Note: the PDK is modified. The flow below ran on ASAP7 with modified .lib files, in which the cells' delays, pin capacitances and power were randomly rescaled. The results are therefore not those of the original ASAP7. The other PDK files (.lef, .gds, wire RC) are unchanged.

===== config.mk =====
export PLATFORM = asap7
export DESIGN_NAME = ex_div
export DESIGN_NICKNAME = d
export VERILOG_FILES = /design/src/rtl/ex_div_pkg.sv /design/src/rtl/ex_div.sv
export SDC_FILE = /design/constraint.sdc
export NUM_CORES = 1
export LEC_CHECK = 0
export BUFFER_PORTS_ARGS = -buffer_cell BUFx2_ASAP7_75t_R
export CAP_MARGIN = 20
export CORE_MARGIN = 1
export CORE_UTILIZATION = 58
export CORNER = WC
export DETAILED_ROUTE_END_ITERATION = 12
export PLACE_DENSITY = 0.79
export SYNTH_ARGS = -nofsm -noshare
export SYNTH_HDL_FRONTEND = slang
export SYNTH_SLANG_ARGS = --single-unit
export WC_NLDM_LIB_FILES = /design/modified/asap7sc7p5t_AO_RVT_SS_nldm_211120.lib /design/modified/asap7sc7p5t_INVBUF_RVT_SS_nldm_220122.lib /design/modified/asap7sc7p5t_OA_RVT_SS_nldm_211120.lib /design/modified/asap7sc7p5t_SIMPLE_RVT_SS_nldm_211120.lib /design/modified/asap7sc7p5t_SEQ_RVT_SS_nldm_220123.lib

===== constraint.sdc =====
# times in ps, capacitances in fF
create_clock -name clk -period 1775 [get_ports clk]
set_clock_uncertainty 15 [all_clocks]
set_input_delay 177.5 -clock clk [delete_from_list [all_inputs] [get_ports clk]]
set_output_delay 177.5 -clock clk [all_outputs]
set_load 5 [all_outputs]

===== src/rtl/ex_div_pkg.sv =====
// Shared types and constants for the RV32M execute-stage divider.
package ex_div_pkg;

    // Controller states: waiting, iterating one quotient bit per cycle, result cycle
    typedef enum logic [1:0] {
        DIV_IDLE = 2'b00,
        DIV_CALC = 2'b01,
        DIV_END  = 2'b10
    } div_state_e;

    // funct3 encodings of the four RV32M divide instructions
    localparam logic [2:0] DIV_OP_DIV  = 3'b100;
    localparam logic [2:0] DIV_OP_DIVU = 3'b101;
    localparam logic [2:0] DIV_OP_REM  = 3'b110;
    localparam logic [2:0] DIV_OP_REMU = 3'b111;

    // DIV and REM treat operands as two's complement
    function automatic logic op_is_signed(input logic [2:0] op);
        return (op == DIV_OP_DIV) || (op == DIV_OP_REM);
    endfunction

    // REM and REMU return the remainder, the others the quotient
    function automatic logic op_is_rem(input logic [2:0] op);
        return !((op == DIV_OP_DIV) || (op == DIV_OP_DIVU));
    endfunction

endpackage


===== src/rtl/ex_div.sv =====
// Multi-cycle radix-2 restoring divider for DIV/DIVU/REM/REMU.
// Signed operations run on magnitudes and fix the sign in the result cycle.
// Divide-by-zero and signed overflow skip the iteration and finish in one cycle.
module ex_div
    import ex_div_pkg::*;
#(
    parameter int XLEN  = 32,
    parameter int CNT_W = 6
) (
    input  logic            clk,
    input  logic            rst,
    input  logic            start,
    input  logic [2:0]      op,
    input  logic [XLEN-1:0] dividend,
    input  logic [XLEN-1:0] divisor,
    input  logic [4:0]      reg_waddr_i,
    input  logic            cancel,
    output logic            busy,
    output logic            ready,
    output logic [XLEN-1:0] result,
    output logic [4:0]      reg_waddr_o,
    output logic            reg_we_o
);

    localparam logic [XLEN-1:0] MIN_NEG = {1'b1, {(XLEN-1){1'b0}}};

    div_state_e      state, state_next;
    logic [2:0]      op_q;
    logic [4:0]      waddr_q;
    logic [XLEN-1:0] rem_q;
    logic [XLEN-1:0] quo_q;
    logic [XLEN-1:0] divisor_q;
    logic [CNT_W-1:0] cnt_q;
    logic            neg_quo_q;
    logic            neg_rem_q;
    logic [XLEN-1:0] result_q;

    logic            in_signed;
    logic            dividend_neg;
    logic            divisor_neg;
    logic [XLEN-1:0] dividend_abs;
    logic [XLEN-1:0] divisor_abs;
    logic            div_zero;
    logic            overflow;
    logic            accept;

    logic [XLEN:0]   rem_shift;
    logic [XLEN:0]   trial;
    logic            trial_ok;
    logic [XLEN-1:0] rem_iter;
    logic [XLEN-1:0] quo_iter;

    logic [XLEN-1:0] sel_val;
    logic            sel_neg;
    logic [XLEN-1:0] final_val;

    // Operand preparation: magnitudes, signs and the two short-circuit cases
    always_comb begin
        in_signed    = op_is_signed(op);
        dividend_neg = in_signed && dividend[XLEN-1];
        divisor_neg  = in_signed && divisor[XLEN-1];
        dividend_abs = dividend_neg ? (~dividend + 1'b1) : dividend;
        divisor_abs  = divisor_neg ? (~divisor + 1'b1) : divisor;
        div_zero     = (divisor == '0);
        overflow     = in_signed && (dividend == MIN_NEG) && (divisor == '1);
        accept       = start && !cancel;
    end

    // One restoring step: shift {rem, quo} left and try to subtract the divisor
    always_comb begin
        rem_shift = {rem_q, quo_q[XLEN-1]};
        trial     = rem_shift - {1'b0, divisor_q};
        trial_ok  = !trial[XLEN];
        rem_iter  = trial_ok ? trial[XLEN-1:0] : rem_shift[XLEN-1:0];
        quo_iter  = {quo_q[XLEN-2:0], trial_ok};
    end

    // Pick quotient or remainder and restore its sign
    always_comb begin
        sel_val   = op_is_rem(op_q) ? rem_q : quo_q;
        sel_neg   = op_is_rem(op_q) ? neg_rem_q : neg_quo_q;
        final_val = sel_neg ? (~sel_val + 1'b1) : sel_val;
    end

    // Next-state logic; cancel always wins and sends the controller home
    always_comb begin
        state_next = state;
        case (state)
            DIV_IDLE: begin
                if (accept) begin
                    state_next = (div_zero || overflow) ? DIV_END : DIV_CALC;
                end
            end
            DIV_CALC: begin
                if (cancel) begin
                    state_next = DIV_IDLE;
                end else if (cnt_q == CNT_W'(XLEN-1)) begin
                    state_next = DIV_END;
                end
            end
            DIV_END: begin
                state_next = DIV_IDLE;
            end
            default: begin
                state_next = DIV_IDLE;
            end
        endcase
    end

    // State register
    always_ff @(posedge clk or negedge rst) begin
        if (!rst) begin
            state <= DIV_IDLE;
        end else begin
            state <= state_next;
        end
    end

    // Datapath: capture on start, iterate in CALC, remember the result in END
    always_ff @(posedge clk or negedge rst) begin
        if (!rst) begin
            op_q      <= '0;
            waddr_q   <= '0;
            rem_q     <= '0;
            quo_q     <= '0;
            divisor_q <= '0;
            cnt_q     <= '0;
            neg_quo_q <= 1'b0;
            neg_rem_q <= 1'b0;
            result_q  <= '0;
        end else begin
            case (state)
                DIV_IDLE: begin
                    if (accept) begin
                        op_q      <= op;
                        waddr_q   <= reg_waddr_i;
                        cnt_q     <= '0;
                        divisor_q <= divisor_abs;
                        if (div_zero) begin
                            // Quotient all ones; the remainder reproduces the dividend
                            quo_q     <= '1;
                            rem_q     <= dividend_abs;
                            neg_quo_q <= 1'b0;
                            neg_rem_q <= dividend_neg;
                        end else if (overflow) begin
                            quo_q     <= MIN_NEG;
                            rem_q     <= '0;
                            neg_quo_q <= 1'b0;
                            neg_rem_q <= 1'b0;
                        end else begin
                            quo_q     <= dividend_abs;
                            rem_q     <= '0;
                            neg_quo_q <= dividend_neg ^ divisor_neg;
                            neg_rem_q <= dividend_neg;
                        end
                    end
                end
                DIV_CALC: begin
                    if (!cancel) begin
                        rem_q <= rem_iter;
                        quo_q <= quo_iter;
                        cnt_q <= cnt_q + 1'b1;
                    end
                end
                DIV_END: begin
                    if (!cancel) begin
                        result_q <= final_val;
                    end
                end
                default: begin
                end
            endcase
        end
    end

    // Outputs: ready only in an uncancelled END cycle; result holds afterwards
    always_comb begin
        busy        = (state != DIV_IDLE);
        ready       = (state == DIV_END) && !cancel;
        reg_we_o    = ready;
        result      = ready ? final_val : result_q;
        reg_waddr_o = waddr_q;
    end

endmodule


===== asap7_excerpts/config.mk =====
# Some lines of asap7/config.mk
# The design's config.mk overrides what is set with ?=.
export DONT_USE_CELLS          = *x1p*_ASAP7* *xp*_ASAP7*
export DONT_USE_CELLS          += SDF* ICG*
export IO_PLACER_H             ?= M4
export IO_PLACER_V             ?= M5
export PLACE_DENSITY ?= 0.60
export MIN_ROUTING_LAYER       ?= M2
export MIN_CLK_ROUTING_LAYER   ?= M4
export MAX_ROUTING_LAYER       ?= M7

===== asap7_excerpts/tech.lef =====
# Some lines of asap7/lef/asap7_tech_1x_201209.lef
LAYER M1
  TYPE ROUTING ;
  DIRECTION VERTICAL ;
  PITCH 0.036 ;
  WIDTH 0.018 ;
END M1
LAYER M2
  TYPE ROUTING ;
  DIRECTION HORIZONTAL ;
  WIDTH 0.018 ;
  PITCH 0.045 0.036 ;
END M2
LAYER M3
  TYPE ROUTING ;
  DIRECTION VERTICAL ;
  PITCH 0.036 ;
  WIDTH 0.018 ;
END M3
LAYER M4
  TYPE ROUTING ;
  DIRECTION HORIZONTAL ;
  PITCH 0.048 ;
  WIDTH 0.024 ;
END M4
LAYER M5
  TYPE ROUTING ;
  DIRECTION VERTICAL ;
  PITCH 0.048 ;
  WIDTH 0.024 ;
END M5
LAYER M6
  TYPE ROUTING ;
  DIRECTION HORIZONTAL ;
  PITCH 0.064 ;
  WIDTH 0.032 ;
END M6
LAYER M7
  TYPE ROUTING ;
  DIRECTION VERTICAL ;
  PITCH 0.064 ;
  WIDTH 0.032 ;
  TYPE ROUTING ;
  DIRECTION VERTICAL ;
END M7
# Some lines of asap7/lef/asap7sc7p5t_28_R_1x_220121a.lef
SITE asap7sc7p5t
  CLASS CORE ;
  SIZE 0.054 BY 0.270 ;
END asap7sc7p5t

===== asap7_excerpts/setRC.tcl =====
# Some lines of asap7/setRC.tcl
# kohm/um and fF/um, for estimates until the routed wires are extracted.
set_layer_rc -layer M2 -resistance 4.62311E-02 -capacitance 1.84542E-01
set_layer_rc -layer M3 -resistance 3.63251E-02 -capacitance 1.53955E-01
set_layer_rc -layer M4 -resistance 2.03083E-02 -capacitance 1.89434E-01
set_layer_rc -layer M5 -resistance 1.93005E-02 -capacitance 1.71593E-01
set_layer_rc -layer M6 -resistance 1.18619E-02 -capacitance 1.76146E-01
set_layer_rc -layer M7 -resistance 1.25311E-02 -capacitance 1.47030E-01
set_wire_rc -signal -resistance 3.23151E-02 -capacitance 1.73323E-01
set_wire_rc -clock -resistance 5.13971E-02 -capacitance 1.44549E-01

===== asap7_excerpts/modified/cells.lib =====
/* Modified .lib (not the original ASAP7 values) */
/* An excerpt, not the whole library; the values are the modified ones that the flow read. Cells:
   for some kinds of gate, the type with the most total area after synthesis (run 1). It also covers
   part of the worst setup path after synthesis (run 1). Delay tables are given for some arcs of
   that path, cut to the rows and columns near its slews and loads. Where several tables fit an
   arc's edges, the slowest sets its delay; tables that set no delay on this path are left out.
   Further tables are examples, with their first few index points only. All files have the units and
   conditions of the first. Everything else is left out. */
/* /design/modified/asap7sc7p5t_AO_RVT_SS_nldm_211120.lib (modified) */
library (asap7sc7p5t_AO_RVT_SS_nldm_211120) {
  delay_model : table_lookup;
  capacitive_load_unit (1,ff);
  leakage_power_unit : "1pW";
  time_unit : "1ps";
  voltage_unit : "1V";
  nom_voltage : 0.63;
  lu_table_template (delay_template_7x7_x1) {
    variable_1 : input_net_transition;
    variable_2 : total_output_net_capacitance;
  }
  cell (AO21x1_ASAP7_75t_R) {
    area : 0.08748;
    leakage_power () {
      value : 1898.73;
    }
    pin (Y) {
      direction : output;
      function : "(A1 * A2) + (B)";
      timing () {
        related_pin : "A2";
        timing_sense : positive_unate;
        timing_type : combinational;
        cell_fall (delay_template_7x7_x1) {
          index_1 ("20, 40, 80");
          index_2 ("0.72, 1.44");
          values ( \
            "38.9147, 44.3588", \
            "45.7581, 51.1301", \
            "55.0938, 60.8991" \
          );
        }
      }
    }
    pin (A1) {
      direction : input;
      capacitance : 0.463055;
      rise_capacitance : 0.463055;
      fall_capacitance : 0.456354;
    }
    pin (A2) {
      direction : input;
      capacitance : 0.475427;
      rise_capacitance : 0.475213;
      fall_capacitance : 0.475427;
    }
    pin (B) {
      direction : input;
      capacitance : 0.476227;
      rise_capacitance : 0.472807;
      fall_capacitance : 0.476227;
    }
  }
}
/* /design/modified/asap7sc7p5t_INVBUF_RVT_SS_nldm_220122.lib (modified) */
library (asap7sc7p5t_INVBUF_RVT_SS_nldm_211120) {
  lu_table_template (delay_template_7x7_x1) {
    variable_1 : input_net_transition;
    variable_2 : total_output_net_capacitance;
  }
  cell (BUFx2_ASAP7_75t_R) {
    area : 0.0729;
    leakage_power () {
      value : 2036.77;
    }
    pin (Y) {
      direction : output;
      function : "A";
      timing () {
        related_pin : "A";
        timing_sense : positive_unate;
        timing_type : combinational;
        cell_rise (delay_template_7x7_x1) {
          index_1 ("5, 10");
          index_2 ("1.44, 2.88");
          values ( \
            "16.5968, 20.1993", \
            "17.8869, 21.5054" \
          );
        }
      }
    }
    pin (A) {
      direction : input;
      capacitance : 0.5065;
      rise_capacitance : 0.5065;
      fall_capacitance : 0.506375;
    }
  }
  cell (INVx1_ASAP7_75t_R) {
    area : 0.04374;
    leakage_power () {
      value : 834.446;
    }
    pin (Y) {
      direction : output;
      function : "!A";
      timing () {
        related_pin : "A";
        timing_sense : negative_unate;
        timing_type : combinational;
        cell_rise (delay_template_7x7_x1) {
          index_1 ("5, 10, 20");
          index_2 ("0.72, 1.44");
          values ( \
            "9.33987, 13.7459", \
            "11.0032, 15.4396", \
            "14.2974, 18.8271" \
          );
        }
      }
    }
    pin (A) {
      direction : input;
      capacitance : 0.654006;
      rise_capacitance : 0.654006;
      fall_capacitance : 0.653267;
    }
  }
}
/* /design/modified/asap7sc7p5t_OA_RVT_SS_nldm_211120.lib (modified) */
library (asap7sc7p5t_OA_RVT_SS_nldm_211120) {
  lu_table_template (delay_template_7x7_x1) {
    variable_1 : input_net_transition;
    variable_2 : total_output_net_capacitance;
  }
  power_lut_template (power_template_7x7_x1) {
    variable_1 : input_transition_time;
    variable_2 : total_output_net_capacitance;
  }
  cell (OA211x2_ASAP7_75t_R) {
    area : 0.11664;
    pin (Y) {
      direction : output;
      function : "(A1 * B * C) + (A2 * B * C)";
      timing () {
        related_pin : "C";
        timing_sense : positive_unate;
        timing_type : combinational;
        when : "(A1 * A2 * B)";
        cell_fall (delay_template_7x7_x1) {
          index_1 ("10, 20");
          index_2 ("1.44, 2.88");
          values ( \
            "65.9915, 73.2782", \
            "69.8967, 77.1956" \
          );
        }
      }
    }
    pin (A1) {
      direction : input;
      capacitance : 0.380115;
      rise_capacitance : 0.378045;
      fall_capacitance : 0.380115;
    }
    pin (A2) {
      direction : input;
      capacitance : 0.404379;
      rise_capacitance : 0.404379;
      fall_capacitance : 0.404001;
    }
    pin (B) {
      direction : input;
      capacitance : 0.306551;
      rise_capacitance : 0.306551;
      fall_capacitance : 0.302345;
    }
    pin (C) {
      direction : input;
      capacitance : 0.315131;
      rise_capacitance : 0.315131;
      fall_capacitance : 0.309346;
    }
  }
  cell (OA21x2_ASAP7_75t_R) {
    area : 0.10206;
    leakage_power () {
      value : 5365.71;
    }
    pin (Y) {
      direction : output;
      function : "(A1 * B) + (A2 * B)";
      timing () {
        related_pin : "A2";
        timing_sense : positive_unate;
        timing_type : combinational;
        cell_fall (delay_template_7x7_x1) {
          index_1 ("10, 20, 40");
          index_2 ("1.44, 2.88");
          values ( \
            "43.5133, 49.6546", \
            "46.6868, 52.8338", \
            "53.8811, 59.9973" \
          );
        }
      }
      internal_power () {
        related_pin : "B";
        when : "(!A1 * A2)";
        rise_power (power_template_7x7_x1) {
          index_1 ("5, 10, 20");
          index_2 ("1.44, 2.88, 5.76");
          values ( \
            "0.150043, 0.156634, 0.162775", \
            "0.147944, 0.154303, 0.160549", \
            "0.144398, 0.150156, 0.156394" \
          );
        }
      }
    }
    pin (A1) {
      direction : input;
      capacitance : 0.430924;
      rise_capacitance : 0.426998;
      fall_capacitance : 0.430924;
    }
    pin (A2) {
      direction : input;
      capacitance : 0.456056;
      rise_capacitance : 0.456056;
      fall_capacitance : 0.455402;
    }
    pin (B) {
      direction : input;
      capacitance : 0.446551;
      rise_capacitance : 0.446551;
      fall_capacitance : 0.441459;
    }
  }
}
/* /design/modified/asap7sc7p5t_SIMPLE_RVT_SS_nldm_211120.lib (modified) */
library (asap7sc7p5t_SIMPLE_RVT_SS_nldm_211120) {
  lu_table_template (delay_template_7x7_x1) {
    variable_1 : input_net_transition;
    variable_2 : total_output_net_capacitance;
  }
  power_lut_template (power_template_7x7_x1) {
    variable_1 : input_transition_time;
    variable_2 : total_output_net_capacitance;
  }
  cell (AND2x2_ASAP7_75t_R) {
    area : 0.08748;
    leakage_power () {
      value : 3297.35;
    }
    pin (Y) {
      direction : output;
      function : "(A * B)";
      timing () {
        related_pin : "A";
        timing_sense : positive_unate;
        timing_type : combinational;
        cell_rise (delay_template_7x7_x1) {
          index_1 ("5, 10");
          index_2 ("1.44, 2.88, 5.76");
          values ( \
            "35.4145, 42.5155, 55.0225", \
            "37.1991, 44.2966, 56.8124" \
          );
        }
      }
    }
    pin (A) {
      direction : input;
      capacitance : 0.375897;
      rise_capacitance : 0.375897;
      fall_capacitance : 0.367209;
    }
    pin (B) {
      direction : input;
      capacitance : 0.411926;
      rise_capacitance : 0.411506;
      fall_capacitance : 0.411926;
    }
  }
  cell (MAJx2_ASAP7_75t_R) {
    area : 0.13122;
    leakage_power () {
      value : 2986.62;
    }
    pin (Y) {
      direction : output;
      function : "(A * B) + (A * C) + (B * C)";
      timing () {
        related_pin : "A";
        timing_sense : positive_unate;
        timing_type : combinational;
        cell_rise (delay_template_7x7_x1) {
          index_1 ("5, 10");
          index_2 ("1.44, 2.88");
          values ( \
            "22.8312, 27.0716", \
            "23.9295, 28.1581" \
          );
        }
      }
    }
    pin (A) {
      direction : input;
      capacitance : 0.628144;
      rise_capacitance : 0.627821;
      fall_capacitance : 0.628144;
    }
    pin (B) {
      direction : input;
      capacitance : 1.18224;
      rise_capacitance : 1.17275;
      fall_capacitance : 1.18224;
    }
    pin (C) {
      direction : input;
      capacitance : 0.997362;
      rise_capacitance : 0.997362;
      fall_capacitance : 0.995433;
    }
  }
  cell (NAND2x1_ASAP7_75t_R) {
    area : 0.08748;
    leakage_power () {
      value : 1744.03;
    }
    pin (Y) {
      direction : output;
      function : "(!A) + (!B)";
      timing () {
        related_pin : "A";
        timing_sense : negative_unate;
        timing_type : combinational;
        cell_rise (delay_template_7x7_x1) {
          index_1 ("5, 10");
          index_2 ("0.72, 1.44, 2.88");
          values ( \
            "11.1712, 14.7134, 21.6486", \
            "12.3983, 15.9709, 22.9349" \
          );
        }
      }
    }
    pin (A) {
      direction : input;
      capacitance : 0.795413;
      rise_capacitance : 0.795413;
      fall_capacitance : 0.767481;
    }
    pin (B) {
      direction : input;
      capacitance : 0.795022;
      rise_capacitance : 0.794943;
      fall_capacitance : 0.795022;
    }
  }
  cell (NOR2x1_ASAP7_75t_R) {
    area : 0.08748;
    leakage_power () {
      value : 2799.74;
    }
    pin (Y) {
      direction : output;
      function : "(!A * !B)";
      timing () {
        related_pin : "A";
        timing_sense : negative_unate;
        timing_type : combinational;
        cell_rise (delay_template_7x7_x1) {
          index_1 ("5, 10, 20");
          index_2 ("0.72, 1.44, 2.88");
          values ( \
            "13.6658, 18.2229, 27.2376", \
            "15.2653, 19.8562, 28.9079", \
            "18.0342, 22.6594, 31.7662" \
          );
        }
      }
    }
    pin (A) {
      direction : input;
      capacitance : 0.940205;
      rise_capacitance : 0.913092;
      fall_capacitance : 0.940205;
    }
    pin (B) {
      direction : input;
      capacitance : 0.955654;
      rise_capacitance : 0.955654;
      fall_capacitance : 0.953931;
    }
  }
  cell (OR3x1_ASAP7_75t_R) {
    area : 0.08748;
    leakage_power () {
      value : 2355.41;
    }
    pin (Y) {
      direction : output;
      function : "(A) + (B) + (C)";
      timing () {
        related_pin : "B";
        timing_sense : positive_unate;
        timing_type : combinational;
        cell_fall (delay_template_7x7_x1) {
          index_1 ("40, 80");
          index_2 ("1.44, 2.88, 5.76");
          values ( \
            "68.2729, 79.3306, 98.4257", \
            "77.7698, 89.2235, 108.476" \
          );
        }
      }
      timing () {
        related_pin : "C";
        timing_sense : positive_unate;
        timing_type : combinational;
        cell_fall (delay_template_7x7_x1) {
          index_1 ("20, 40, 80");
          index_2 ("0.72, 1.44");
          values ( \
            "56.9365, 63.7273", \
            "61.4526, 68.2354", \
            "68.7098, 75.7578" \
          );
        }
      }
    }
    pin (A) {
      direction : input;
      capacitance : 0.61508;
      rise_capacitance : 0.61508;
      fall_capacitance : 0.614252;
    }
    pin (B) {
      direction : input;
      capacitance : 0.572211;
      rise_capacitance : 0.564826;
      fall_capacitance : 0.572211;
    }
    pin (C) {
      direction : input;
      capacitance : 0.572795;
      rise_capacitance : 0.562789;
      fall_capacitance : 0.572795;
    }
  }
  cell (OR4x1_ASAP7_75t_R) {
    area : 0.10206;
    pin (Y) {
      direction : output;
      function : "(A) + (B) + (C) + (D)";
      timing () {
        related_pin : "B";
        timing_sense : positive_unate;
        timing_type : combinational;
        cell_fall (delay_template_7x7_x1) {
          index_1 ("40, 80, 160");
          index_2 ("1.44, 2.88");
          values ( \
            "81.8668, 94.3056", \
            "91.655, 104.225", \
            "105.962, 119.066" \
          );
        }
      }
    }
    pin (A) {
      direction : input;
      capacitance : 0.620467;
      rise_capacitance : 0.620467;
      fall_capacitance : 0.61731;
    }
    pin (B) {
      direction : input;
      capacitance : 0.571066;
      rise_capacitance : 0.563899;
      fall_capacitance : 0.571066;
    }
    pin (C) {
      direction : input;
      capacitance : 0.566555;
      rise_capacitance : 0.557701;
      fall_capacitance : 0.566555;
    }
    pin (D) {
      direction : input;
      capacitance : 0.58794;
      rise_capacitance : 0.577126;
      fall_capacitance : 0.58794;
    }
  }
  cell (TIEHIx1_ASAP7_75t_R) {
    area : 0.04374;
    leakage_power () {
      value : 1.73792;
    }
    pin (H) {
      direction : output;
      function : "1";
    }
  }
  cell (XNOR2x2_ASAP7_75t_R) {
    area : 0.16038;
    leakage_power () {
      value : 5805.53;
    }
    pin (Y) {
      direction : output;
      function : "(A * B) + (!A * !B)";
      timing () {
        related_pin : "A";
        timing_sense : positive_unate;
        timing_type : combinational;
        when : "B";
        cell_rise (delay_template_7x7_x1) {
          index_1 ("5, 10, 20");
          index_2 ("1.44, 2.88, 5.76");
          values ( \
            "34.804, 41.2271, 52.325", \
            "36.2484, 42.6737, 53.7728", \
            "39.0951, 45.5087, 56.6112" \
          );
        }
      }
      internal_power () {
        related_pin : "B";
        when : "!A";
        rise_power (power_template_7x7_x1) {
          index_1 ("5, 10, 20");
          index_2 ("1.44, 2.88");
          values ( \
            "0.280861, 0.284868", \
            "0.278291, 0.282214", \
            "0.275756, 0.279701" \
          );
        }
      }
    }
    pin (A) {
      direction : input;
      capacitance : 0.703709;
      rise_capacitance : 0.703074;
      fall_capacitance : 0.703709;
    }
    pin (B) {
      direction : input;
      capacitance : 0.669857;
      rise_capacitance : 0.669857;
      fall_capacitance : 0.603445;
    }
  }
}
/* /design/modified/asap7sc7p5t_SEQ_RVT_SS_nldm_220123.lib (modified) */
library (asap7sc7p5t_SEQ_RVT_SS_nldm_220123) {
  lu_table_template (delay_template_7x7) {
    variable_1 : input_net_transition;
    variable_2 : total_output_net_capacitance;
  }
  power_lut_template (passive_power_template_7x1) {
    variable_1 : input_transition_time;
  }
  cell (DFFASRHQNx1_ASAP7_75t_R) {
    area : 0.37908;
    leakage_power () {
      value : 4284.7;
    }
    pin (QN) {
      direction : output;
      function : "IQN";
      timing () {
        related_pin : "CLK";
        timing_sense : non_unate;
        timing_type : rising_edge;
        cell_rise (delay_template_7x7) {
          index_1 ("5, 10");
          index_2 ("0.72, 1.44, 2.88");
          values ( \
            "59.5748, 65.9981, 76.6493", \
            "61.0299, 67.4649, 78.113" \
          );
        }
      }
    }
    pin (CLK) {
      direction : input;
      capacitance : 0.338506;
      rise_capacitance : 0.338506;
      fall_capacitance : 0.338049;
      internal_power () {
        when : "(!D * !RESETN * !SETN * !QN)";
        rise_power (passive_power_template_7x1) {
          index_1 ("5, 10");
          values ( \
            "0.180428, 0.179092" \
          );
        }
      }
    }
    pin (D) {
      direction : input;
      capacitance : 0.411693;
      rise_capacitance : 0.411693;
      fall_capacitance : 0.406921;
    }
    pin (RESETN) {
      direction : input;
      capacitance : 0.54914;
      rise_capacitance : 0.54914;
      fall_capacitance : 0.546831;
    }
    pin (SETN) {
      direction : input;
      capacitance : 0.8006;
      rise_capacitance : 0.8006;
      fall_capacitance : 0.800202;
    }
    ff (IQN,IQNN) {
      clear : "!SETN";
      clocked_on : "CLK";
      next_state : "!D";
      preset : "!RESETN";
    }
  }
}

# results with the modified .lib
* After elaboration in Yosys (flattened, before gate mapping)
Cells that the tools add are included.
** Storage, ports and cells
- Flip-flop bits (word level) :: 146
- Latch bits :: 0
- Input port bits :: 76
- ROM bits :: 0
- Memories :: 0
- Bits in writable memories :: 0
- Output and inout bits :: 40
** Operators by class
- Reductions and logical operators :: 19
- Multiplexer cells :: 28
- Bitwise gates (word level) :: 5
- Order comparisons :: 0
- Eq/ne operators :: 12
- $mul :: 0
- $add $sub $neg :: 5
- Shift-type cells :: 0
- Div/mod/pow operators :: 0
** Operators by type and width (count)
- $mux 32 :: 13
- $pmux 32 s2 :: 2
- $add 32x1->32 const B :: 3
- $not 32->32 :: 3
- $eq 32x32->1 const B :: 2
- $sub 33x32->33 :: 1
- $logic_not 32->1 :: 1
- $eq 3x3->1 const B :: 4
- $mux 6 :: 2
- $pmux 6 s2 :: 1
- $mux 2 :: 4
- $add 6x1->6 const B :: 1
- $eq 6x5->1 const B :: 1
- $logic_and 1x1->1 :: 6
- $reduce_and 2->1 :: 3
- $mux 1 :: 5
- $ne 2x2->1 const B :: 2
- $pmux 2 s2 :: 1
- $reduce_bool 2->1 :: 2
- $logic_or 1x1->1 :: 3
- $ne 3x3->1 const B :: 1
- $reduce_and 3->1 :: 1
- $eq 2x1->1 const B :: 1
- $eq 2x2->1 const B :: 1
- 4 further kinds :: 5

* Longest topological paths before layout
Gate-level depths: netlist (run 1).
- Depth after elaboration :: 8
- Depth in mapped cells :: 15
- Depth with buffers taken out :: 12

* Least setup slack after synthesis (run 1)
Ideal clock, no wire load.
- Path type :: in2reg
- Start point :: in dividend[3]
- End point :: reg rem_q[31]
- Arrival :: 860.1 ps
- Setup time :: 31.1 ps
- Stages :: 10
- Slack :: 868.8 ps
- Buffers on the path :: 0
- Cell sequence :: OR4x1 -> OR4x1 -> OR4x1 -> OR3x1 -> OR4x1 -> OR3x1 -> AO21x1 -> OA21x2 -> OA211x2 -> AOI221x1
** Between the ends
- Longest elaborated chain between the ends :: 6
** RTL lines
- from (decl) :: RTL line ex_div.sv:14 : input logic [XLEN-1:0] dividend,
- $not 32->32 :: RTL line ex_div.sv:62 : dividend_abs = dividend_neg ? (~dividend + 1'b1) : dividend;
- $add 32x1->32 :: RTL line ex_div.sv:62
- $mux 32 :: RTL line ex_div.sv:62
- $mux 32 :: RTL line ex_div.sv:139 : if (div_zero) begin
- $mux 32 :: RTL line ex_div.sv:134 : if (accept) begin
- $pmux 32 s2 :: RTL line ex_div.sv:132 : case (state)
- to (signal assigned) :: RTL line ex_div.sv:142 : rem_q <= dividend_abs;
- to (signal assigned) :: RTL line ex_div.sv:160 : rem_q <= rem_iter;
- to (decl) :: RTL line ex_div.sv:30 : logic [XLEN-1:0] rem_q;
No other way between the ends. The select of a mux whose other input is x is not followed.
A chain may end at the register's enable or synchronous reset.

* Final worst setup path (run 1)
- Start point :: reg op_q[2]
- End point :: out result[29]
** Between the ends
- Longest elaborated chain between the ends :: 7
- Elaborated cells between the ends (all ways) :: 9
** RTL lines
- from (decl) :: RTL line ex_div.sv:28 : logic [2:0] op_q;
- from (signal assigned) :: RTL line ex_div.sv:135 : op_q <= op;
- $eq 3x3->1 :: RTL line ex_div_pkg.sv:24 : return !((op == DIV_OP_DIV) || (op == DIV_OP_DIVU));
- $logic_or 1x1->1 * :: RTL line ex_div_pkg.sv:24
- $mux 32 :: RTL line ex_div.sv:80 : sel_val = op_is_rem(op_q) ? rem_q : quo_q;
- $not 32->32 :: RTL line ex_div.sv:82 : final_val = sel_neg ? (~sel_val + 1'b1) : sel_val;
- $add 32x1->32 :: RTL line ex_div.sv:82
- $mux 32 * :: RTL line ex_div.sv:82
- $mux 32 * :: RTL line ex_div.sv:181 : result = ready ? final_val : result_q;
- to (decl) :: RTL line ex_div.sv:20 : output logic [XLEN-1:0] result,
Mark *: on every way between the ends. The rest lies on a longest branch, timed or not.

* The excerpt's cells in the synthesized netlist (run 1)
** Cells by type
- DFFASRHQNx1 :: count 145, total area 54.967 um^2
- XNOR2x2 :: count 108, total area 17.321 um^2
- OA21x2 :: count 131, total area 13.370 um^2
- AO21x1 :: count 118, total area 10.323 um^2
- AND2x2 :: count 108, total area 9.448 um^2
- NAND2x1 :: count 92, total area 8.048 um^2
- BUFx2 :: count 84, total area 6.124 um^2
- OR3x1 :: count 66, total area 5.774 um^2
- INVx1 :: count 72, total area 3.149 um^2
- OA211x2 :: count 27, total area 3.149 um^2
- OR4x1 :: count 21, total area 2.143 um^2
- NOR2x1 :: count 24, total area 2.100 um^2
- MAJx2 :: count 12, total area 1.575 um^2
- TIEHIx1 :: count 1, total area 0.044 um^2
- types not in the excerpt (24) :: count 383, total area 45.679 um^2
- total :: count 1392, total area 183.212 um^2

* Slew, load and delay along the worst setup path after synthesis (run 1)
Ideal clock, no wire load.
** Start of the path
- Path type :: in2reg
- Arrival at the input port :: 177.5 ps
** Arc by arc
- OR4x1 :: pins D->Y, edge in and out fall->fall, input slew 0.0 ps, fanout 5, output load 2.54 fF, arc delay 86.0 ps, arrival at the output 263.5 ps
- OR4x1 :: pins C->Y, edge in and out fall->fall, input slew 50.3 ps, fanout 5, output load 2.54 fF, arc delay 95.8 ps, arrival at the output 359.3 ps
- OR4x1 :: pins B->Y, edge in and out fall->fall, input slew 50.5 ps, fanout 4, output load 1.96 fF, arc delay 88.9 ps, arrival at the output 448.2 ps
- OR3x1 :: pins B->Y, edge in and out fall->fall, input slew 43.6 ps, fanout 5, output load 2.76 fF, arc delay 79.3 ps, arrival at the output 527.5 ps
- OR4x1 :: pins D->Y, edge in and out fall->fall, input slew 47.8 ps, fanout 4, output load 1.90 fF, arc delay 90.4 ps, arrival at the output 617.9 ps
- OR3x1 :: pins C->Y, edge in and out fall->fall, input slew 42.6 ps, fanout 2, output load 1.01 fF, arc delay 64.6 ps, arrival at the output 682.5 ps
- AO21x1 :: pins A2->Y, edge in and out fall->fall, input slew 26.9 ps, fanout 2, output load 0.86 fF, arc delay 42.3 ps, arrival at the output 724.8 ps
- OA21x2 :: pins A2->Y, edge in and out fall->fall, input slew 19.8 ps, fanout 2, output load 1.05 fF, arc delay 45.0 ps, arrival at the output 769.8 ps
- OA211x2 :: pins C->Y, edge in and out fall->fall, input slew 18.6 ps, fanout 1, output load 0.73 fF, arc delay 65.8 ps, arrival at the output 835.6 ps
- AOI221x1 :: pins C->Y, edge in and out fall->rise, input slew 24.2 ps, fanout 1, output load 0.41 fF, arc delay 24.5 ps, arrival at the output 860.1 ps
** At the end point
- Arrival :: 860.1 ps
- Data required time :: 1728.9 ps
- Slack :: 868.8 ps

# results with the modified .lib
==> results of run 1 <==
-- area by class of cell --
cell class	count	area, um2	share of cell area
clock buffers	20	3.67	0.0183
clock inverters	12	0.671	0.00334
inverters	72	3.15	0.0157
multi-input cells	1087	119	0.590
flip-flops and latches	145	55.0	0.273
well taps	130	3.79	0.0189
tie cells	145	6.34	0.0315
repair buffers	134	9.81	0.0488
-- worst paths after layout --
kind | start | to | cells after the start
max | op_q[2]$_DFFE_PN0P_ | result[29] | 12
min | quo_q[20]$_DFFE_PN0P_ | quo_q[20]$_DFFE_PN0P_ | 1
max reg2reg | op_q[2]$_DFFE_PN0P_ | result_q[29]$_DFFE_PN0P_ | 11
min reg2reg | quo_q[20]$_DFFE_PN0P_ | quo_q[20]$_DFFE_PN0P_ | 1
max in group asynchronous | rst | divisor_q[27]$_DFFE_PN0P_ | 2
min in group asynchronous | rst | cnt_q[0]$_DFFE_PN0P_ | 1
-- registers in the layout (all words and copies together), names as in the netlist --
signal	count
cnt_q	6
reg_waddr_o	5
neg_rem_q	1
rem_q	32
state	2
quo_q	32
op_q	2
result_q	32
divisor_q	32
neg_quo_q	1
-- logic make-up (layout without fill, tap and decap cells) --
group | count (synthesis) | after routing
AND/OR/NAND/NOR | 462 | 462
AO/OA/AOI/OAI | 458 | 458
buffers and inverters | 159 | 238
XOR/XNOR | 154 | 154
flip-flops | 145 | 145
adder cells (fa/ha/maj) | 13 | 13
other | 1 | 145
-- power by group --
group          internal, mW  switching, mW
sequential           0.0986         0.0371
clock                0.0436         0.0257
combinational         0.157          0.141
-- worst max-delay path, delay by kind of cell (launching register included) --
| family | cells | cell delay [ps] |
|---|---|---|
| AO/OA/AOI/OAI | 2 | 126 |
| AND/OR/NAND/NOR | 6 | 446 |
| XOR/XNOR | 1 | 48 |
| buffers and inverters | 3 | 104 |
| flip-flops | 1 | 92 |
-- Yosys cell counts (3+ instances only) --
cell / count / area (um2)
XOR2x2: 46 / 7.38
OR4x1: 21 / 2.14
NOR2x1: 24 / 2.10
BUFx2: 84 / 6.12
OR3x1: 66 / 5.77
AO221x1: 43 / 6.27
AND4x1: 19 / 1.94
AOI211x1: 4 / 0.700
AND3x1: 85 / 7.44
OA222x2: 3 / 0.525
NAND3x1: 3 / 0.481
OA33x2: 3 / 0.437
INVx1: 72 / 3.15
OR2x2: 36 / 3.15
AO32x1: 12 / 1.40
AOI21x1: 18 / 2.10
MAJx2: 12 / 1.57
OA21x2: 131 / 13.4
OA22x2: 3 / 0.437
AND2x2: 108 / 9.45
OA211x2: 27 / 3.15
XNOR2x2: 108 / 17.3
OAI21x1: 78 / 9.10
AOI22x1: 3 / 0.437
AND5x1: 4 / 0.467
NAND2x1: 92 / 8.05
AO22x1: 9 / 1.18
AOI221x1: 3 / 0.612
DFFASRHQNx1: 145 / 55.0
AO21x1: 118 / 10.3
-- per-layer routing --
| layer | wire [um] | GRT usage |
|---|---|---|
| M7 | 0 | 0 |
| M6 | 0 | 0 |
| M5 | 101 | 0.0250 |
| M4 | 440 | 0.0266 |
| M3 | 1850 | 0.237 |
| M2 | 1490 | 0.300 |
==> flow_summary.yaml, run 1 <==
status:
  status: "completed"
timing:
  setup_tns_ps: 0
  drv_slew: 0
  hold_viol: 0
  setup_ws_ps: 674
  slew_headroom: 0.249
  worst_hold_slack_ps: 56.7
  post-route-period-util: 0.621
  post-route-min-period_ps: 1101
  fmax_ghz: 0.908
  setup_viol: 0
  tightestPinTransition_ps: 240
  rsz0062_at_grt: "no"
worst_setup_path:
  path_max_fanout: 37
  worstPathRequired_ps: 1583
  r2r_slack_ps: 935
  crit_chain: "INVx1 > BUFx2 > NAND2x1 > AO21x1 > AND5x1 > AND2x2 > AND4x1 > AND3x1 > NOR2x1 > XNOR2x2 > OA21x2 > BUFx2"
  end_kind: "output port"
  critPathMaxStageDelay_ps: 112
  cp_slowest_cell: "NAND2x1"
  criticalPathCategory: "reg -> out"
  cp-start-kind: "flip-flop"
  worstPathArrival_ps: 909
  crit_top_cell: "BUFx2"
clock_tree:
  clkLatencyLatePin_ps: 81
  cts.sinks: 145
  cts_made_buffers: 17
  post-cts-setup-buffers: 0
  clock-root-buffer: "BUFx4"
  cts_tree: "done"
  hold_buffers: 0
  htree_levels: 4
  ctsResizeCount: 0
  cts.clk_slew.worst_paths_ps: 14
  cts_max_path_buffers: 2
detailed_routing:
  drc: 0
  vias_per_cell: 7.88
  drtIter0Drc: 380
  drt_first_pass_iters: 4
  finalWirelength_um: 3880
  wl_per_cell_um: 2.22
  ant_nets: 0
  vias: 13800
die:
  die_area_um2: 391
  die_h_um: 19.8
  start_util: 0.589
  die_width_um: 19.8
  ios: 116
  rows: 65
  coreArea_um2: 311
place:
  placement.io_buffers: 115
  place_ws_ps: 740
  place_area_um2: 197
  gp_congestion: 0.609
  dpl.hpwl_um: 3020
  dp.cells: 1713
yosys:
  synth-warning-count: 1
  syn-instance-count: 1392
  synth_fa_ha_area_frac: 0.00971
  ys_ff_latch: 145
  synth_compound_area_frac: 0.276
  avgSynthCellArea_um2: 0.132
  yosysSeqAreaShare: 0.300
  ys_async_sr_fraction: 1.00
  synth_area_um2: 183
  synth_ff_type: "DFFASRHQNx1"
  synth-simple-area-share: 0.227
  synth_comb_area_leader: "compound AO/OA/AOI/OAI gates"
  synth_xor_area_frac: 0.135
  yosysUniqueCellTypes: 38
power:
  p_per_area_nw_per_um2: 2520
  power_mw: 0.506
  ir_drop_v: 0.000822
  p_leak_nw: 3110
final_layout:
  drive_gt1_frac: 0.396
  fin_util: 0.647
  mostFrequentLayoutCells: "DFFASRHQNx1 (145), TIEHIx1 (145), BUFx2 (132)"
  stdcell_count: 1745
  final_cell_area_um2: 201
  final.fill_count: 1693
  nets: 1679
  area_delta_synth_final_pct: 9.74
  antennaDiodeCount: 0
flow_run:
  drv_cap: 0
global_route:
  grt_pass1_wl_um: 6120
  grt.overflow.total: 0
  grt_pass1_vias: 12200
  grt.total_usage: 0.121
  grt_start_max_net_pins: 76
min_path:
  min_path_type: "reg -> reg"
Note: power is estimated with default switching activity, not from simulation.
==> inputs of run 2 (changes only) <==
Clock period 1775 ps to 1060 ps, I/O delays scaled along.
# results with the modified .lib
==> flow_summary.yaml, run 2 (synthesis results as in run 1) <==
power:
  p_per_area_nw_per_um2: 4260
  p_leak_nw: 3120
  power_mw: 0.860
  ir_drop_v: 0.00146
worst_setup_path:
  criticalPathCategory: "reg -> out"
  cp_slowest_cell: "DFFASRHQNx1"
  critPathMaxStageDelay_ps: 98
  worstPathRequired_ps: 939
  reg2regPathDepth: 10
  end_kind: "output port"
  reg2reg_to: "rem_q[0]$_DFFE_PN0P_"
  crit_chain: "INVx1 > BUFx2 > AND3x1 > AO21x1 > AND5x1 > AND2x2 > AND4x1 > AND3x1 > NOR2x1 > XNOR2x2 > OA21x2 > BUFx2"
  r2r_slack_ps: 206
  crit_buf_inv: 3
  crit_family: "simple AND/OR/NAND/NOR gates"
  reg2reg_from: "rem_q[27]$_DFFE_PN0P_"
  path_max_fanout: 31
  worstPathArrival_ps: 851
  cp-start-kind: "flip-flop"
clock_tree:
  cts_tree: "done"
  cts_max_path_buffers: 2
  clock-root-buffer: "BUFx4"
  cts_made_buffers: 17
  post-cts-setup-buffers: 0
  cts.sinks: 145
  cts.clk_slew.worst_paths_ps: 14
  htree_levels: 4
  ctsResizeCount: 0
  hold_buffers: 0
  clkLatencyLatePin_ps: 82
detailed_routing:
  ant_nets: 0
  route.m3.wl_um: 1920
  drtIter0Drc: 396
  wl_per_cell_um: 2.26
  m4_wirelength_um: 413
  vias_per_cell: 7.94
  drc: 0
  finalWirelength_um: 3940
  wl_m2_um: 1520
  drt_first_pass_iters: 4
  vias: 13900
global_route:
  grt_pass1_wl_um: 6160
  grt_pass1_vias: 12300
  grt.overflow.total: 0
  grt_start_max_net_pins: 86
  grt.total_usage: 0.122
final_layout:
  area_delta_synth_final_pct: 10.1
  nets: 1679
  fin_util: 0.649
  mostFrequentLayoutCells: "DFFASRHQNx1 (145), TIEHIx1 (145), OA21x2 (131), BUFx2 (131), AO21x1 (117)"
  final.fill_count: 1712
  antennaDiodeCount: 0
  stdcell_count: 1744
  drive_gt1_frac: 0.399
timing:
  drv_slew: 0
  tightestPinTransition_ps: 267
  slew_headroom: 0.165
  post-route-period-util: 0.917
  rsz0062_at_grt: "no"
  hold_viol: 0
  post-route-min-period_ps: 972
  setup_tns_ps: 0
  fmax_ghz: 1.03
  setup_viol: 0
die:
  die_h_um: 19.8
  coreArea_um2: 311
  die_width_um: 19.8
  die_area_um2: 391
  rows: 65
  ios: 116
  start_util: 0.589
place:
  gp_congestion: 0.629
  placement.io_buffers: 115
  dpl.hpwl_um: 3050
  dp.cells: 1713
status:
  status: "completed"
min_path:
  min_path_type: "in -> async"
flow_run:
  drv_cap: 0
-- run 2: changes by cell type in the layout (fill, tap and decap cells not counted) --
cell	change
BUFx4f	-1
BUFx2	-1
BUFx12f	+3
INVx1	-5
INVx2	+1
BUFx3	+1
INVx4	+1
-- run 2: metrics by stage --
stage / instance area [um2] / setup slack (ps) / hold WS [ps]
final: 202 / 88.0 / 37.2
after global routing: 202 / 45.6 / 54.1
after CTS: 202 / 83.2 / 55.0
after detailed placement: 197 / 144 / 56.9
after global placement: 197 / 156 / 56.0
after floorplan: 190 / 225 / 51.9
-- run 2: power by group --
group | switching (mW) | internal [mW]
Combinational | 0.235 | 0.263
Sequential | 0.0622 | 0.165
Clock | 0.0459 | 0.0858
Total | 0.343 | 0.514
-- run 2: cell type report --
type	instances	area, um2	share of cell area
inverters	72	3.15	0.0156
repair buffers	134	9.83	0.0487
tie cells	145	6.34	0.0314
multi-input cells	1087	119	0.588
flip-flops and latches	145	55.0	0.273
clock inverters	9	0.598	0.00296
clock buffers	22	4.34	0.0215
well taps	130	3.79	0.0188
-- run 2: worst register-to-register path, stage by stage, from the launching register on --
cell         delay (ps)
DFFASRHQNx1         104
XNOR2x2              63
AND2x2               48
AND3x1               57
AND4x1               75
NAND2x1              15
AO21x1               47
AOI21x1              87
NOR2x1              152
OA211x2             110
OA33x2               68
-- run 2: worst max path at each step --
stage,start,end,slack [ps],depth (start not counted)
detailed placement,dividend[2],rem_q[31]$_DFFE_PN0P_,144,11
finish,op_q[2]$_DFFE_PN0P_,result[31],88,12
floorplan,dividend[3],rem_q[31]$_DFFE_PN0P_,225,10
global placement,dividend[2],rem_q[31]$_DFFE_PN0P_,156,11
global route,op_q[2]$_DFFE_PN0P_,result[31],46,12
CTS,op_q[2]$_DFFE_PN0P_,result[31],83,12
-- run 2: per-layer routing --
layer  share of wire  track usage
M2              0.38        0.300
M3              0.49        0.246
M4              0.10       0.0265
M5             0.024       0.0232
M6                 0            0
M7                 0            0
==> inputs of run 3 (changes only) <==
Settings changed: CORE_UTILIZATION 58 to 30, PLACE_DENSITY 0.79 to default.
# results with the modified .lib
==> flow_summary.yaml, run 3 (synthesis results as in run 1) <==
timing:
  setup_tns_ps: 0
  rsz0062_at_grt: "no"
  post-route-period-util: 0.949
  worst_hold_slack_ps: 42.6
  setup_viol: 0
  hold_viol: 0
  tightestPinTransition_ps: 245
  slew_headroom: 0.233
  drv_slew: 0
  fmax_ghz: 0.994
  post-route-min-period_ps: 1006
place:
  gp_congestion: 0.542
  dpl.hpwl_um: 3570
  dp.cells: 1767
  placement.io_buffers: 115
  place_area_um2: 198
power:
  p_per_area_nw_per_um2: 4450
  swShare: 0.394
  ir_drop_v: 0.00144
  pwr-share-comb: 0.554
  power_mw: 0.911
  clockPowerShare: 0.192
  p_sw_mw: 0.359
  p_int_mw: 0.549
  p_leak_nw: 3170
  seqPwrFrac: 0.254
final_layout:
  final_cell_area_um2: 205
  area_delta_synth_final_pct: 11.9
  final.fill_count: 2835
  seq_area_um2: 55.0
  nets: 1681
  stdcell_count: 1798
  mostFrequentLayoutCells: "DFFASRHQNx1 (145), TIEHIx1 (145), BUFx2 (134)"
  drive_gt1_frac: 0.399
  multi_input_area_um2: 119
  antennaDiodeCount: 0
die:
  die_area_um2: 714
  coreArea_um2: 606
  start_util: 0.302
  rows: 91
  ios: 116
  die_width_um: 26.7
  die_h_um: 26.7
detailed_routing:
  ant_nets: 0
  drt_first_pass_iters: 4
  m4_wirelength_um: 370
  drc: 0
  route.m3.wl_um: 1960
  drtIter0Drc: 399
  vias_per_cell: 7.82
  vias: 14100
  wl_m2_um: 2120
  wl_per_cell_um: 2.54
  finalWirelength_um: 4560
clock_tree:
  hold_buffers: 0
  cts.clk_slew.worst_paths_ps: 13
  cts_max_path_buffers: 2
  cts_made_buffers: 17
  htree_levels: 4
  post-cts-setup-buffers: 0
  ctsResizeCount: 0
  cts_tree: "done"
  clock-root-buffer: "BUFx8"
  clkLatencyLatePin_ps: 77
  cts.sinks: 145
worst_setup_path:
  path_max_fanout: 28
  worstPathArrival_ps: 885
  criticalPathCategory: "reg -> out"
  cp-start-kind: "flip-flop"
  worstPathRequired_ps: 939
  end_kind: "output port"
min_path:
  min_path_type: "in -> async"
global_route:
  grt.total_usage: 0.0769
  grt_start_max_net_pins: 81
  grt.overflow.total: 0
  grt_pass1_vias: 12100
  grt_pass1_wl_um: 6890
flow_run:
  drv_cap: 0
status:
  status: "completed"
[run 3: cell types whose count changed in the layout (fill, tap and decap cells not counted), moves of 2 or more]
cell	previous run	this run
BUFx16f	0	16
INVx4	1	4
BUFx3	4	2
INVx3	4	0
BUFx10	16	0
INVx1	73	75
BUFx2	131	134
[run 3: worst max-delay path, stage by stage (launching register included)]
cell	delay [ps]
DFFASRHQNx1	93
INVx1	53
BUFx2	55
NAND2x1	71
AO21x1	71
AND5x1	97
AND2x2	65
AND4x1	92
AND3x1	64
NOR2x1	19
XNOR2x2	50
OA21x2	44
BUFx2	31
[run 3: per-stage QoR]
stage	worst slack, ps	utilization
after floorplan	225	-
after global placement	150	0.327
after detailed placement	131	0.327
after CTS	47.9	0.338
after global routing	13.0	0.338
final	54.0	0.338
[run 3: layout make-up]
class | count | share of cell area
multi-input cells | 1087 | 0.579
clock buffers | 20 | 0.0288
clock inverters | 11 | 0.00348
flip-flops and latches | 145 | 0.268
repair buffers | 136 | 0.0487
tie cells | 145 | 0.0309
well taps | 182 | 0.0259
inverters | 72 | 0.0154
[run 3: path summary, 6_finish.rpt]
path	from	end	slack, ps	cells past startpoint
min in group clk	quo_q[22]$_DFFE_PN0P_	quo_q[22]$_DFFE_PN0P_	57	1
max in group asynchronous	rst	reg_waddr_o[1]$_DFFE_PN0P_	813	2
min	rst	result_q[26]$_DFFE_PN0P_	43	1
max	op_q[2]$_DFFE_PN0P_	result[29]	54	12
max reg2reg	op_q[2]$_DFFE_PN0P_	result_q[29]$_DFFE_PN0P_	241	11
min reg2reg	quo_q[22]$_DFFE_PN0P_	quo_q[22]$_DFFE_PN0P_	57	1
[run 3: layer usage]
layer / share of wire / vias up / GRT usage
M1: - / 5210 / -
M2: 0.47 / 8031 / 0.212
M3: 0.43 / 747 / 0.132
M4: 0.081 / 66 / 0.0191
M5: 0.025 / 0 / 0.0156
M6: 0 / 0 / 0
M7: 0 / - / 0
[run 3: power groups by stage]
stage               registers, mW  logic (mW)  clock network (mW)
CTS                         0.229       0.506               0.177
finish                      0.231       0.505               0.175
detailed placement          0.230       0.504                   0
floorplan                   0.209       0.444                   0
global route                0.235       0.532               0.182
global placement            0.230       0.502                   0
